$ cat config.mk
export PLATFORM = asap7
export DESIGN_NAME = sprite_blit_sequencer
export DESIGN_NICKNAME = d
export VERILOG_FILES = /design/src/rtl/sprite_blit_sequencer.sv
export SDC_FILE = /design/constraint.sdc
export NUM_CORES = 1
export LEC_CHECK = 0
export BUFFER_PORTS_ARGS = -buffer_cell BUFx2_ASAP7_75t_R
export CAP_MARGIN = 20
export CORE_MARGIN = 1
export CORE_UTILIZATION = 58
export CORNER = TC
export CTS_CLUSTER_SIZE = 8
export DETAILED_ROUTE_END_ITERATION = 10
export MAX_ROUTING_LAYER = M5
export PLACE_DENSITY = 0.84
export SYNTH_ARGS = -nofsm -noshare
export SYNTH_HDL_FRONTEND = slang
export SYNTH_SLANG_ARGS = --single-unit
$ cat constraint.sdc
# times in ps, capacitances in fF
create_clock -name clk -period 830 [get_ports clk]
set_input_delay 41.5 -clock clk [delete_from_list [all_inputs] [get_ports clk]]
set_output_delay 41.5 -clock clk [all_outputs]
set_load 2 [all_outputs]
$ cat src/rtl/sprite_blit_sequencer.sv
// rtl/sprite_blit_sequencer.sv - scans a 32x32 sprite from the image decoder and writes visible pixels to the framebuffer
module sprite_blit_sequencer #(
    parameter int         SCREEN_W    = 640,
    parameter int         SCREEN_H    = 480,
    parameter int         ADDR_W      = 19,
    parameter logic [3:0] TRANSPARENT = 4'd0
) (
    input  logic              clk,
    input  logic              rst_n,
    input  logic              cmd_valid,
    output logic              cmd_ready,
    input  logic [9:0]        cmd_x,
    input  logic [8:0]        cmd_y,
    input  logic [9:0]        cmd_img,
    output logic [4:0]        spr_clm,
    output logic [4:0]        spr_row,
    output logic [9:0]        spr_img,
    input  logic [3:0]        spr_color,
    output logic              fb_we,
    output logic [ADDR_W-1:0] fb_addr,
    output logic [3:0]        fb_data,
    input  logic              fb_ready,
    output logic              busy,
    output logic              done
);

    typedef enum logic [1:0] {
        IDLE,
        SCAN,
        DRAIN
    } state_t;

    localparam logic [10:0] SCREEN_W_L = 11'(SCREEN_W);
    localparam logic [9:0]  SCREEN_H_L = 10'(SCREEN_H);

    state_t              state;
    state_t              state_nxt;
    logic [9:0]          x_q;
    logic [8:0]          y_q;
    logic [9:0]          img_q;
    logic [4:0]          dy;
    logic [4:0]          dx;
    logic [10:0]         x_sum;
    logic [9:0]          y_sum;
    logic [ADDR_W-1:0]   lin_addr;
    logic                slot_free;
    logic                visible;
    logic                last_px;

    // Sums carry one extra bit so off-screen positions never alias back on-screen.
    assign x_sum     = {1'b0, x_q} + {6'd0, dx};
    assign y_sum     = {1'b0, y_q} + {5'd0, dy};
    assign lin_addr  = ADDR_W'(y_sum) * ADDR_W'(SCREEN_W) + ADDR_W'(x_sum);
    assign slot_free = !fb_we || fb_ready;
    assign visible   = (spr_color != TRANSPARENT) && (x_sum < SCREEN_W_L) && (y_sum < SCREEN_H_L);
    assign last_px   = (dy == 5'd31) && (dx == 5'd31);

    assign spr_clm = dy;
    assign spr_row = dx;
    assign spr_img = img_q;

    always_ff @(posedge clk or negedge rst_n) begin
        if (!rst_n) begin
            state <= IDLE;
        end else begin
            state <= state_nxt;
        end
    end

    always_comb begin
        state_nxt = state;
        cmd_ready = 1'b0;
        busy      = 1'b0;
        done      = 1'b0;
        case (state)
            IDLE: begin
                cmd_ready = 1'b1;
                if (cmd_valid) begin
                    state_nxt = SCAN;
                end
            end
            SCAN: begin
                busy = 1'b1;
                if (slot_free && last_px) begin
                    state_nxt = DRAIN;
                end
            end
            DRAIN: begin
                busy = 1'b1;
                if (slot_free) begin
                    done      = 1'b1;
                    state_nxt = IDLE;
                end
            end
            default: state_nxt = IDLE;
        endcase
    end

    always_ff @(posedge clk or negedge rst_n) begin
        if (!rst_n) begin
            x_q     <= '0;
            y_q     <= '0;
            img_q   <= '0;
            dy      <= '0;
            dx      <= '0;
            fb_we   <= 1'b0;
            fb_addr <= '0;
            fb_data <= '0;
        end else begin
            case (state)
                IDLE: begin
                    fb_we <= 1'b0;
                    if (cmd_valid) begin
                        x_q   <= cmd_x;
                        y_q   <= cmd_y;
                        img_q <= cmd_img;
                        dy    <= '0;
                        dx    <= '0;
                    end
                end
                SCAN: begin
                    // A stalled write freezes both the scan position and the write port.
                    if (slot_free) begin
                        fb_we <= visible;
                        if (visible) begin
                            fb_addr <= lin_addr;
                            fb_data <= spr_color;
                        end
                        dx <= dx + 5'd1;
                        if (dx == 5'd31) begin
                            dy <= dy + 5'd1;
                        end
                    end
                end
                DRAIN: begin
                    if (fb_ready) begin
                        fb_we <= 1'b0;
                    end
                end
                default: fb_we <= 1'b0;
            endcase
        end
    end

endmodule

==> results by group, run 1 <==
Run status
  – Status: completed

Placed design
  – Pre-CTS WS: 70.80 ps
  – Routability Congestion: 0.6034
  – Post-DP HPWL: 974.9 um
  – Port buffer count: 83

Clock network
  – Post-CTS Setup Repair Bufs: 0
  – CTS Root Cell: BUFx4
  – Hold buffers post-CTS: 11
  – # H-tree levels: 3
  – Resized Gates After CTS: 0
  – Number of clock sinks: 65
  – Clock Tree Buf Depth: 2
  – Clock slew at reported path FFs: 23 ps
  – Num CTS Buffers: 9
  – CTS tree: built
  – Worst skew pair latency: 63 ps

Critical path
  – Worst reg2reg path startpoint: spr_clm[0]
  – CP Capture Type: register
  – Critical Path Fanout Max: 8
  – Worst path required time: 869 ps
  – Startpoint Class: register
  – Cells on worst reg2reg path: 19
  – CP Data Arrival Time: 811 ps
  – Reg-to-reg endpoint: fb_addr[18]
  – Crit path kind: reg -> reg
  – R2R setup slack: 58 ps

Yosys
  – Most frequently used flop master after synthesis: DFFASRHQNx1
  – Asr flop ratio synth: 100.0%
  – #FFs+latches synth: 65
  – Syn avg cell area: about 0.14 um2
  – Post-Syn Area: 68.28 um2
  – Synthesized instance count: 501
  – Syn. warnings: 1
  – Post-synth cell types: 46
  – Part of the Yosys area used for sequential elements: between 30% and 40%

Cells and area
  – Commonest non-fill, non-tap cell in the layout: BUFx2
  – Share of layout cells above drive strength 1: 38.92%
  – Area Growth Syn to Fin: 16.14%
  – N_diodes: 0
  – # fillers: 627
  – Most frequent cells in the layout: 96 x BUFx2, 65 x INVx1, 65 x DFFASRHQNx1, 65 x TIEHIx1, 60 x AO21x1
  – Fin nets: 690

GRT
  – Number of global-route vias before repair: 4613
  – First-pass GRT wire length: 2134 um
  – Tot GR Track Use: about 13%
  – GRT overflow: 0
  – Largest net degree at the start of global routing: 66

STA
  – Final Hold Fails: 0
  – Worst rel slew slack: 35.07%
  – Max frequency: 1.295 GHz
  – Setup WS post-layout: 57.88 ps
  – Fin Clk Skew: 5.014 ps
  – Unrepaired setup endpoints after global routing: false
  – Worst Tran Pin Value: 207.8 ps
  – Final period utilization: 93.03%
  – Final Critical Period: 772.1 ps
  – Final Setup Violations: 0
  – Fin Hold WS: 11.61 ps
  – Setup TNS: 0 ps
  – Max Slew Vio Count: 0

Drt
  – DRT Pass-1 Iters: 4
  – Via count: 4905
  – ANT nets after route: 0
  – Remaining DRCs: 0
  – Wire length per cell: 1.779 um
  – Routed wire length: around 1300 um
  – Vias/cell: 6.738
  – Initial DRC Count: slightly below 100

Worst hold path
  – Min-delay src: cmd_img[5]
  – Min-Delay Endpoint: spr_img[5]
  – Hold Path Depth: 3
  – Hold crit path type: in -> reg

Floorplanning
  – Core Box Area: 113.7 um2
  – Top Ports: 84
  – Die H: 12.85 um
  – Die Area: 165.1 um2
  – # rows: 39
  – Starting Density: approximately 60%
  – Die Span X: 12.85 um

Flow run
  – Max-Cap Viols: 0
cell type report:
type	count	area (um2)	share of cell area, %
Clock buffer	13	1.473	1.857
Clock inverter	3	0.2624	0.3309
Inverter	65	2.843	3.585
Multi-Input combinational cell	343	37.94	47.84
Sequential cell	65	24.64	31.07
Tap cell	78	2.274	2.868
Tie cell	65	2.843	3.585
Timing Repair Buffer	96	7.028	8.862
worst max-delay path by stage:
stage | from | to | slack [ps] | depth (start not counted)
after floorplan | spr_clm[1] | fb_addr[18] | 118 | 19
after global placement | spr_clm[0] | fb_addr[18] | 91 | 19
after detailed placement | spr_clm[0] | fb_addr[18] | 71 | 19
after CTS | spr_clm[0] | fb_addr[18] | 59 | 19
after global routing | spr_clm[0] | fb_addr[18] | 27 | 19
final | spr_clm[0] | fb_addr[18] | 58 | 19
metrics by stage:
| stage | cell area, um2 | instances | utilization, % |
|---|---|---|---|
| finish | 79.30 | 728 | 69.73 |
| global route | 79.30 | 728 | 69.73 |
| CTS | 79.30 | 728 | 69.73 |
| detailed placement | 76.76 | 701 | 67.50 |
| global placement | 76.76 | 701 | 67.50 |
| floorplan | 71.08 | 565 | - |
cell usage after synthesis (10+ instances only):
library cell / instances / area share (%)
AND2x2: 48 / 6.1
AND3x1: 11 / 1.4
AO21x1: 60 / 7.7
BUFx2: 15 / 1.6
DFFASRHQNx1: 65 / 36
INVx1: 65 / 4.2
NAND2x1: 19 / 2.4
NOR2x1: 29 / 3.7
OA21x2: 20 / 3.0
OAI21x1: 13 / 2.2
OR2x2: 13 / 1.7
OR3x1: 15 / 1.9
XNOR2x2: 19 / 4.5
XOR2x2: 10 / 2.3
cell families after synthesis:
| kind of cell | after synthesis | synth area share [%] |
|---|---|---|
| xor+xnor | 32 | 7.581 |
| compound gates | 140 | 23.28 |
| simple gates | 159 | 21.55 |
| other cells | 1 | 0.06406 |
| fa+ha+maj | 12 | 3.160 |
| flops | 65 | 36.09 |
| buf+inv | 92 | 8.285 |
worst max-delay path, cell delays in order, from the launching register on:
cell and delay, ps:
DFFASRHQNx1 91, NOR2x1 30, FAx1 59, XNOR2x2 49
XNOR2x2 43, NOR2x1 24, FAx1 54, NOR2x1 35
FAx1 43, INVx1 19, AO31x2 23, AO32x1 37
AND2x2 29, NOR2x1 13, AO221x2 30, AO221x1 24
FAx1 75, INVx1 19, OR3x1 32, AOI22x1 16
sequential cells by signal (all words and copies together), names as in the netlist:
register / count
fb_we: 1
state: 2
fb_addr: 19
x_q: 10
spr_clm: 5
y_q: 9
spr_row: 5
fb_data: 4
spr_img: 10
metal layers:
| metal | track usage (%) | vias to the layer above | wire length (um) |
|---|---|---|---|
| M7 | - | - | 0 |
| M4 | 3.045 | 49 | 129 |
| M5 | 2.869 | 0 | 43 |
| M6 | - | 0 | 0 |
| M3 | 19.82 | 296 | 650 |
| M2 | 21.98 | 2686 | 472 |
| M1 | - | 1874 | - |
Power of run 1 is not shown: default switching activity piles up to over one toggle a cycle in this logic, so the estimate is an artifact.
==> run 2, diff against run 1 <==
Settings changed: RECOVER_POWER set to 50.
==> results by group, run 2 (synthesized netlist as in run 1, its figures left out) <==
Cells and area
  – Most frequent cells in the layout: 97 x BUFx2, 65 x INVx1, 65 x DFFASRHQNx1, 65 x TIEHIx1, 60 x AO21x1
  – Storage cell area: 24.64 um2 (unchanged)
  – Largest register FFs: 19 (unchanged)
  – Commonest non-fill, non-tap cell in the layout: BUFx2
  – Area Growth Syn to Fin: 16.12% (about the same)
  – Multi-input logic area: 37.94 um2 (unchanged)
  – # fillers: 628 (+0.16%)
  – N_diodes: 0 (unchanged)
  – Biggest register: fb_addr
  – Fin nets: 690 (unchanged)
  – Share of layout cells above drive strength 1: 38.92% (unchanged)

Run status
  – Status: completed

Clock network
  – Number of clock sinks: 65 (unchanged)
  – # H-tree levels: 3 (unchanged)
  – Clock Tree Buf Depth: 2 (unchanged)
  – Worst skew pair latency: 63 ps (about the same)
  – Num CTS Buffers: 9 (unchanged)
  – Clock slew at reported path FFs: 23 ps (about the same)
  – CTS tree: built
  – CTS Root Cell: BUFx4

STA
  – Unrepaired setup endpoints after global routing: false
  – Final period utilization: 93.01% (about the same)
  – Setup TNS: 0 ps (unchanged)
  – Worst rel slew slack: 8.751% (-26 points)
  – Fin Clk Skew: 5.013 ps (-0.0001400 ps)
  – Setup WS post-layout: 58.01 ps (+0.1248 ps)
  – Final Setup Violations: 0 (unchanged)
  – Worst Tran Pin Value: 292.0 ps (+84.21 ps)
  – Final Hold Fails: 0 (unchanged)
  – Max frequency: 1.295 GHz (about the same)
  – Max Slew Vio Count: 0 (unchanged)
  – Final Critical Period: 772.0 ps (-0.1248 ps)

Drt
  – Vias/cell: 6.735 (about the same)
  – Initial DRC Count: 99 (unchanged)
  – DRT Pass-1 Iters: 4 (unchanged)
  – Routed wire length: 1295 um (unchanged)
  – ANT nets after route: 0 (unchanged)
  – Wire length per cell: 1.779 um (unchanged)
  – Via count: 4903 (-0.041%)
  – Remaining DRCs: 0 (unchanged)

GRT
  – Largest net degree at the start of global routing: 66 (unchanged)
  – GRT overflow: 0 (unchanged)
  – Tot GR Track Use: 12.71% (unchanged)
  – First-pass GRT wire length: 2134 um (unchanged)
  – Number of global-route vias before repair: 4613 (unchanged)

Critical path
  – Worst path required time: 869 ps (about the same)
  – Startpoint Class: register
  – Crit path kind: reg -> reg
  – CP Capture Type: register
  – Critical Path Fanout Max: 8 (unchanged)
  – CP Data Arrival Time: 811 ps (about the same)

Placed design
  – Routability Congestion: 0.6034 (unchanged)
  – Port buffer count: 83 (unchanged)
  – Post-DP HPWL: 974.9 um (unchanged)
  – Pre-CTS WS: 70.80 ps (unchanged)

Floorplanning
  – Core Box Area: 113.7 um2 (unchanged)
  – Die H: 12.85 um (unchanged)
  – # rows: 39 (unchanged)
  – Die Area: 165.1 um2 (unchanged)
  – Top Ports: 84 (unchanged)
  – Starting Density: 60.04% (unchanged)
  – Die Span X: 12.85 um (unchanged)

Worst hold path
  – Hold crit path type: in -> reg

Flow run
  – Max-Cap Viols: 0 (unchanged)
## run 2: worst paths after layout
check,start,end,slack (ps),cells after the start
setup / recovery,spr_clm[0],fb_addr[18],58,19
hold / removal,cmd_img[5],spr_img[5],12,3
setup reg to reg,spr_clm[0],fb_addr[18],58,19
hold reg to reg,fb_addr[0],fb_addr[0],57,1
max in group asynchronous,rst_n,fb_addr[7],716,2
min in group asynchronous,rst_n,spr_img[9],46,2
## run 2: cell type report
type                       instances  share of cell area, %
clock buffer                      13                  1.857
clock inverter                     3                 0.3310
inverter                          65                  3.586
multi-input combinational        343                  47.85
sequential                        65                  31.08
tap                               78                  2.869
tie                               65                  3.586
timing repair buffer              96                  8.845
## run 2: what timing repair did
item                      in CTS  in global routing
hold buffers                  11                  0
hold endpoints to repair      11                  0
gates resized for setup        0                  0
setup buffers                  0                  0
## run 2: routing by layer
metal,up-vias,track usage [%],wire (um)
M7,-,-,0
M6,0,-,0
M5,0,2.869,43
M4,49,3.045,128
M3,293,19.82,650
M2,2687,21.98,473
M1,1874,-,-
## run 2: critical path, cell delays in order, from the launching register on
cell and delay [ps]:
DFFASRHQNx1 91, NOR2x1 30, FAx1 59, XNOR2x2 49, XNOR2x2 43, NOR2x1 24, FAx1 54, NOR2x1 35
FAx1 43, INVx1 19, AO31x2 23, AO32x1 37, AND2x2 29, NOR2x1 13, AO221x2 30, AO221x1 24
FAx1 75, INVx1 19, OR3x1 32, AOI22x1 16
## run 2: metrics by stage
| stage | cells | util, % | hold slack [ps] | area [um2] |
|---|---|---|---|---|
| final | 728 | 69.72 | 11.61 | 79.29 |
| after global routing | 728 | 69.72 | 8.403 | 79.29 |
| after CTS | 728 | 69.73 | 10.69 | 79.30 |
| after detailed placement | 701 | 67.50 | 58.31 | 76.76 |
| after global placement | 701 | 67.50 | 57.13 | 76.76 |
| after floorplan | 565 | - | 20.34 | 71.08 |
Power of run 2 is left out for the same reason.
==> run 3, diff against run 2 <==
==> constraint.sdc (replaced) <==
# times in ps, capacitances in fF
create_clock -name clk -period 830 [get_ports clk]
set_input_delay 166 -clock clk [delete_from_list [all_inputs] [get_ports clk]]
set_output_delay 166 -clock clk [all_outputs]
set_load 2 [all_outputs]
==> results by group, run 3 (synthesized netlist as in run 1, its figures left out) <==
Drt
  – Via count: 4790 (-2.3%)
  – Vias/cell: 6.681 (-0.81%)
  – DRT Pass-1 Iters: 4 (unchanged)
  – Initial DRC Count: 120 (+21%)
  – Routed wire length: 1252 um (-3.3%)
  – ANT nets after route: 0 (unchanged)
  – Wire length per cell: 1.746 um (-1.8%)
  – Remaining DRCs: 0 (unchanged)

Clock network
  – Post-CTS Setup Repair Bufs: 0 (unchanged)
  – CTS tree: built
  – Worst skew pair latency: 63 ps (about the same)
  – Number of clock sinks: 65 (unchanged)
  – Hold buffers post-CTS: 0 (-11)
  – CTS Root Cell: BUFx4
  – Resized Gates After CTS: 0 (unchanged)
  – Clock Tree Buf Depth: 2 (unchanged)
  – Clock slew at reported path FFs: 22 ps (about the same)
  – Num CTS Buffers: 9 (unchanged)
  – # H-tree levels: 3 (unchanged)

Cells and area
  – Multi-input logic area: 37.94 um2 (unchanged)
  – Fin nets: 679 (-1.6%)
  – Largest register FFs: 19 (unchanged)
  – Final Core Density: 68.87% (-0.85 points)
  – Storage cell area: 24.64 um2 (unchanged)
  – # fillers: 630 (+0.32%)
  – Most frequent cells in the layout: 87 x BUFx2, 65 x INVx1, 65 x DFFASRHQNx1, 65 x TIEHIx1, 60 x AO21x1
  – Finished Cell Area: 78.32 um2 (-1.2%)
  – N_diodes: 0 (unchanged)
  – Biggest register: fb_addr
  – Area Growth Syn to Fin: 14.71%
  – Commonest non-fill, non-tap cell in the layout: BUFx2
  – Share of layout cells above drive strength 1: 37.87% (-1.1 points)

STA
  – Unrepaired setup endpoints after global routing: false
  – Worst Tran Pin Value: 291.0 ps (-0.9898 ps)
  – Fin Clk Skew: 4.807 ps (-0.2066 ps)
  – Final Critical Period: 776.2 ps (+4.203 ps)
  – Final Hold Fails: 0 (unchanged)
  – Max Slew Vio Count: 0 (unchanged)
  – Max frequency: 1.288 GHz (-0.54%)
  – Setup TNS: 0 ps (unchanged)
  – Final period utilization: 93.52% (+0.51 points)
  – Worst rel slew slack: 9.060% (+0.31 points)
  – Final Setup Violations: 0 (unchanged)

Critical path
  – CP Capture Type: register
  – CP Data Arrival Time: 815 ps (+4 ps)
  – CP startpoint: spr_clm[0]
  – Worst reg2reg path startpoint: spr_clm[0]
  – Startpoint Class: register
  – Worst path required time: 869 ps (about the same)
  – Critical Path Fanout Max: 8 (unchanged)
  – Crit path kind: reg -> reg
  – R2R setup slack: 54 ps (-4 ps)
  – Cells on worst reg2reg path: 19 (unchanged)

Worst hold path
  – Hold crit path type: reg -> reg
  – Min-delay src: fb_addr[18]
  – Hold Path Depth: 1 (-2)

GRT
  – Tot GR Track Use: 12.40% (-0.31 points)
  – GRT overflow: 0 (unchanged)
  – First-pass GRT wire length: 2101 um (-1.5%)
  – Largest net degree at the start of global routing: 66 (unchanged)
  – Number of global-route vias before repair: 4499 (-2.5%)

Placed design
  – Port buffer count: 83 (unchanged)
  – Routability Congestion: 0.6037 (about the same)
  – Post-DP HPWL: 954.5 um (-2.1%)
  – Placed inst area: 76.76 um2 (unchanged)

Flow run
  – Max-Cap Viols: 0 (unchanged)

Floorplanning
  – Die Area: 165.1 um2 (unchanged)
  – Starting Density: 60.04% (unchanged)
  – Core Box Area: 113.7 um2 (unchanged)
  – Die H: 12.85 um (unchanged)
  – Top Ports: 84 (unchanged)
  – Die Span X: 12.85 um (unchanged)
  – # rows: 39 (unchanged)

Run status
  – Status: completed
run 3: area by class of cell:
| type | count | area share (%) |
|---|---|---|
| Multi-Input combinational cell | 343 | 48.44 |
| Clock buffer | 12 | 1.620 |
| Tap cell | 78 | 2.904 |
| Timing Repair Buffer | 85 | 7.911 |
| Sequential cell | 65 | 31.46 |
| Inverter | 65 | 3.630 |
| Tie cell | 65 | 3.630 |
| Clock inverter | 4 | 0.4095 |
run 3: per-stage QoR:
stage | worst slack [ps] | instances | hold slack, ps
after global routing | 26.41 | 717 | 58.59
after floorplan | 117.8 | 565 | 55.04
final | 53.80 | 717 | 56.86
after CTS | 57.59 | 717 | 56.78
after global placement | 91.11 | 701 | 57.15
after detailed placement | 66.63 | 701 | 57.36
run 3: critical path: stages (launching register included):
cell         delay (ps)
DFFASRHQNx1          91
NOR2x1               30
FAx1                 62
XNOR2x2              50
XNOR2x2              43
NOR2x1               25
FAx1                 55
NOR2x1               36
FAx1                 44
INVx1                19
AO31x2               23
AO32x1               36
AND2x2               28
NOR2x1               13
AO221x2              30
AO221x1              25
FAx1                 77
INVx1                17
OR3x1                32
AOI22x1              15
run 3: path summary, 6_finish.rpt:
kind	to
worst max-delay path	fb_addr[18]
worst min-delay path	fb_addr[18]
worst max register to register	fb_addr[18]
worst min register to register	fb_addr[18]
max in group asynchronous	x_q[9]
min in group asynchronous	spr_img[9]
run 3: per-layer routing:
| metal | vias to the layer above | routed length (um) | GRT usage [%] |
|---|---|---|---|
| M5 | 0 | 38 | 2.420 |
| M6 | 0 | 0 | - |
| M1 | 1852 | - | - |
| M4 | 49 | 113 | 3.214 |
| M7 | - | 0 | - |
| M2 | 2614 | 473 | 22.06 |
| M3 | 275 | 626 | 18.91 |
Power of run 3 is left out for the same reason.
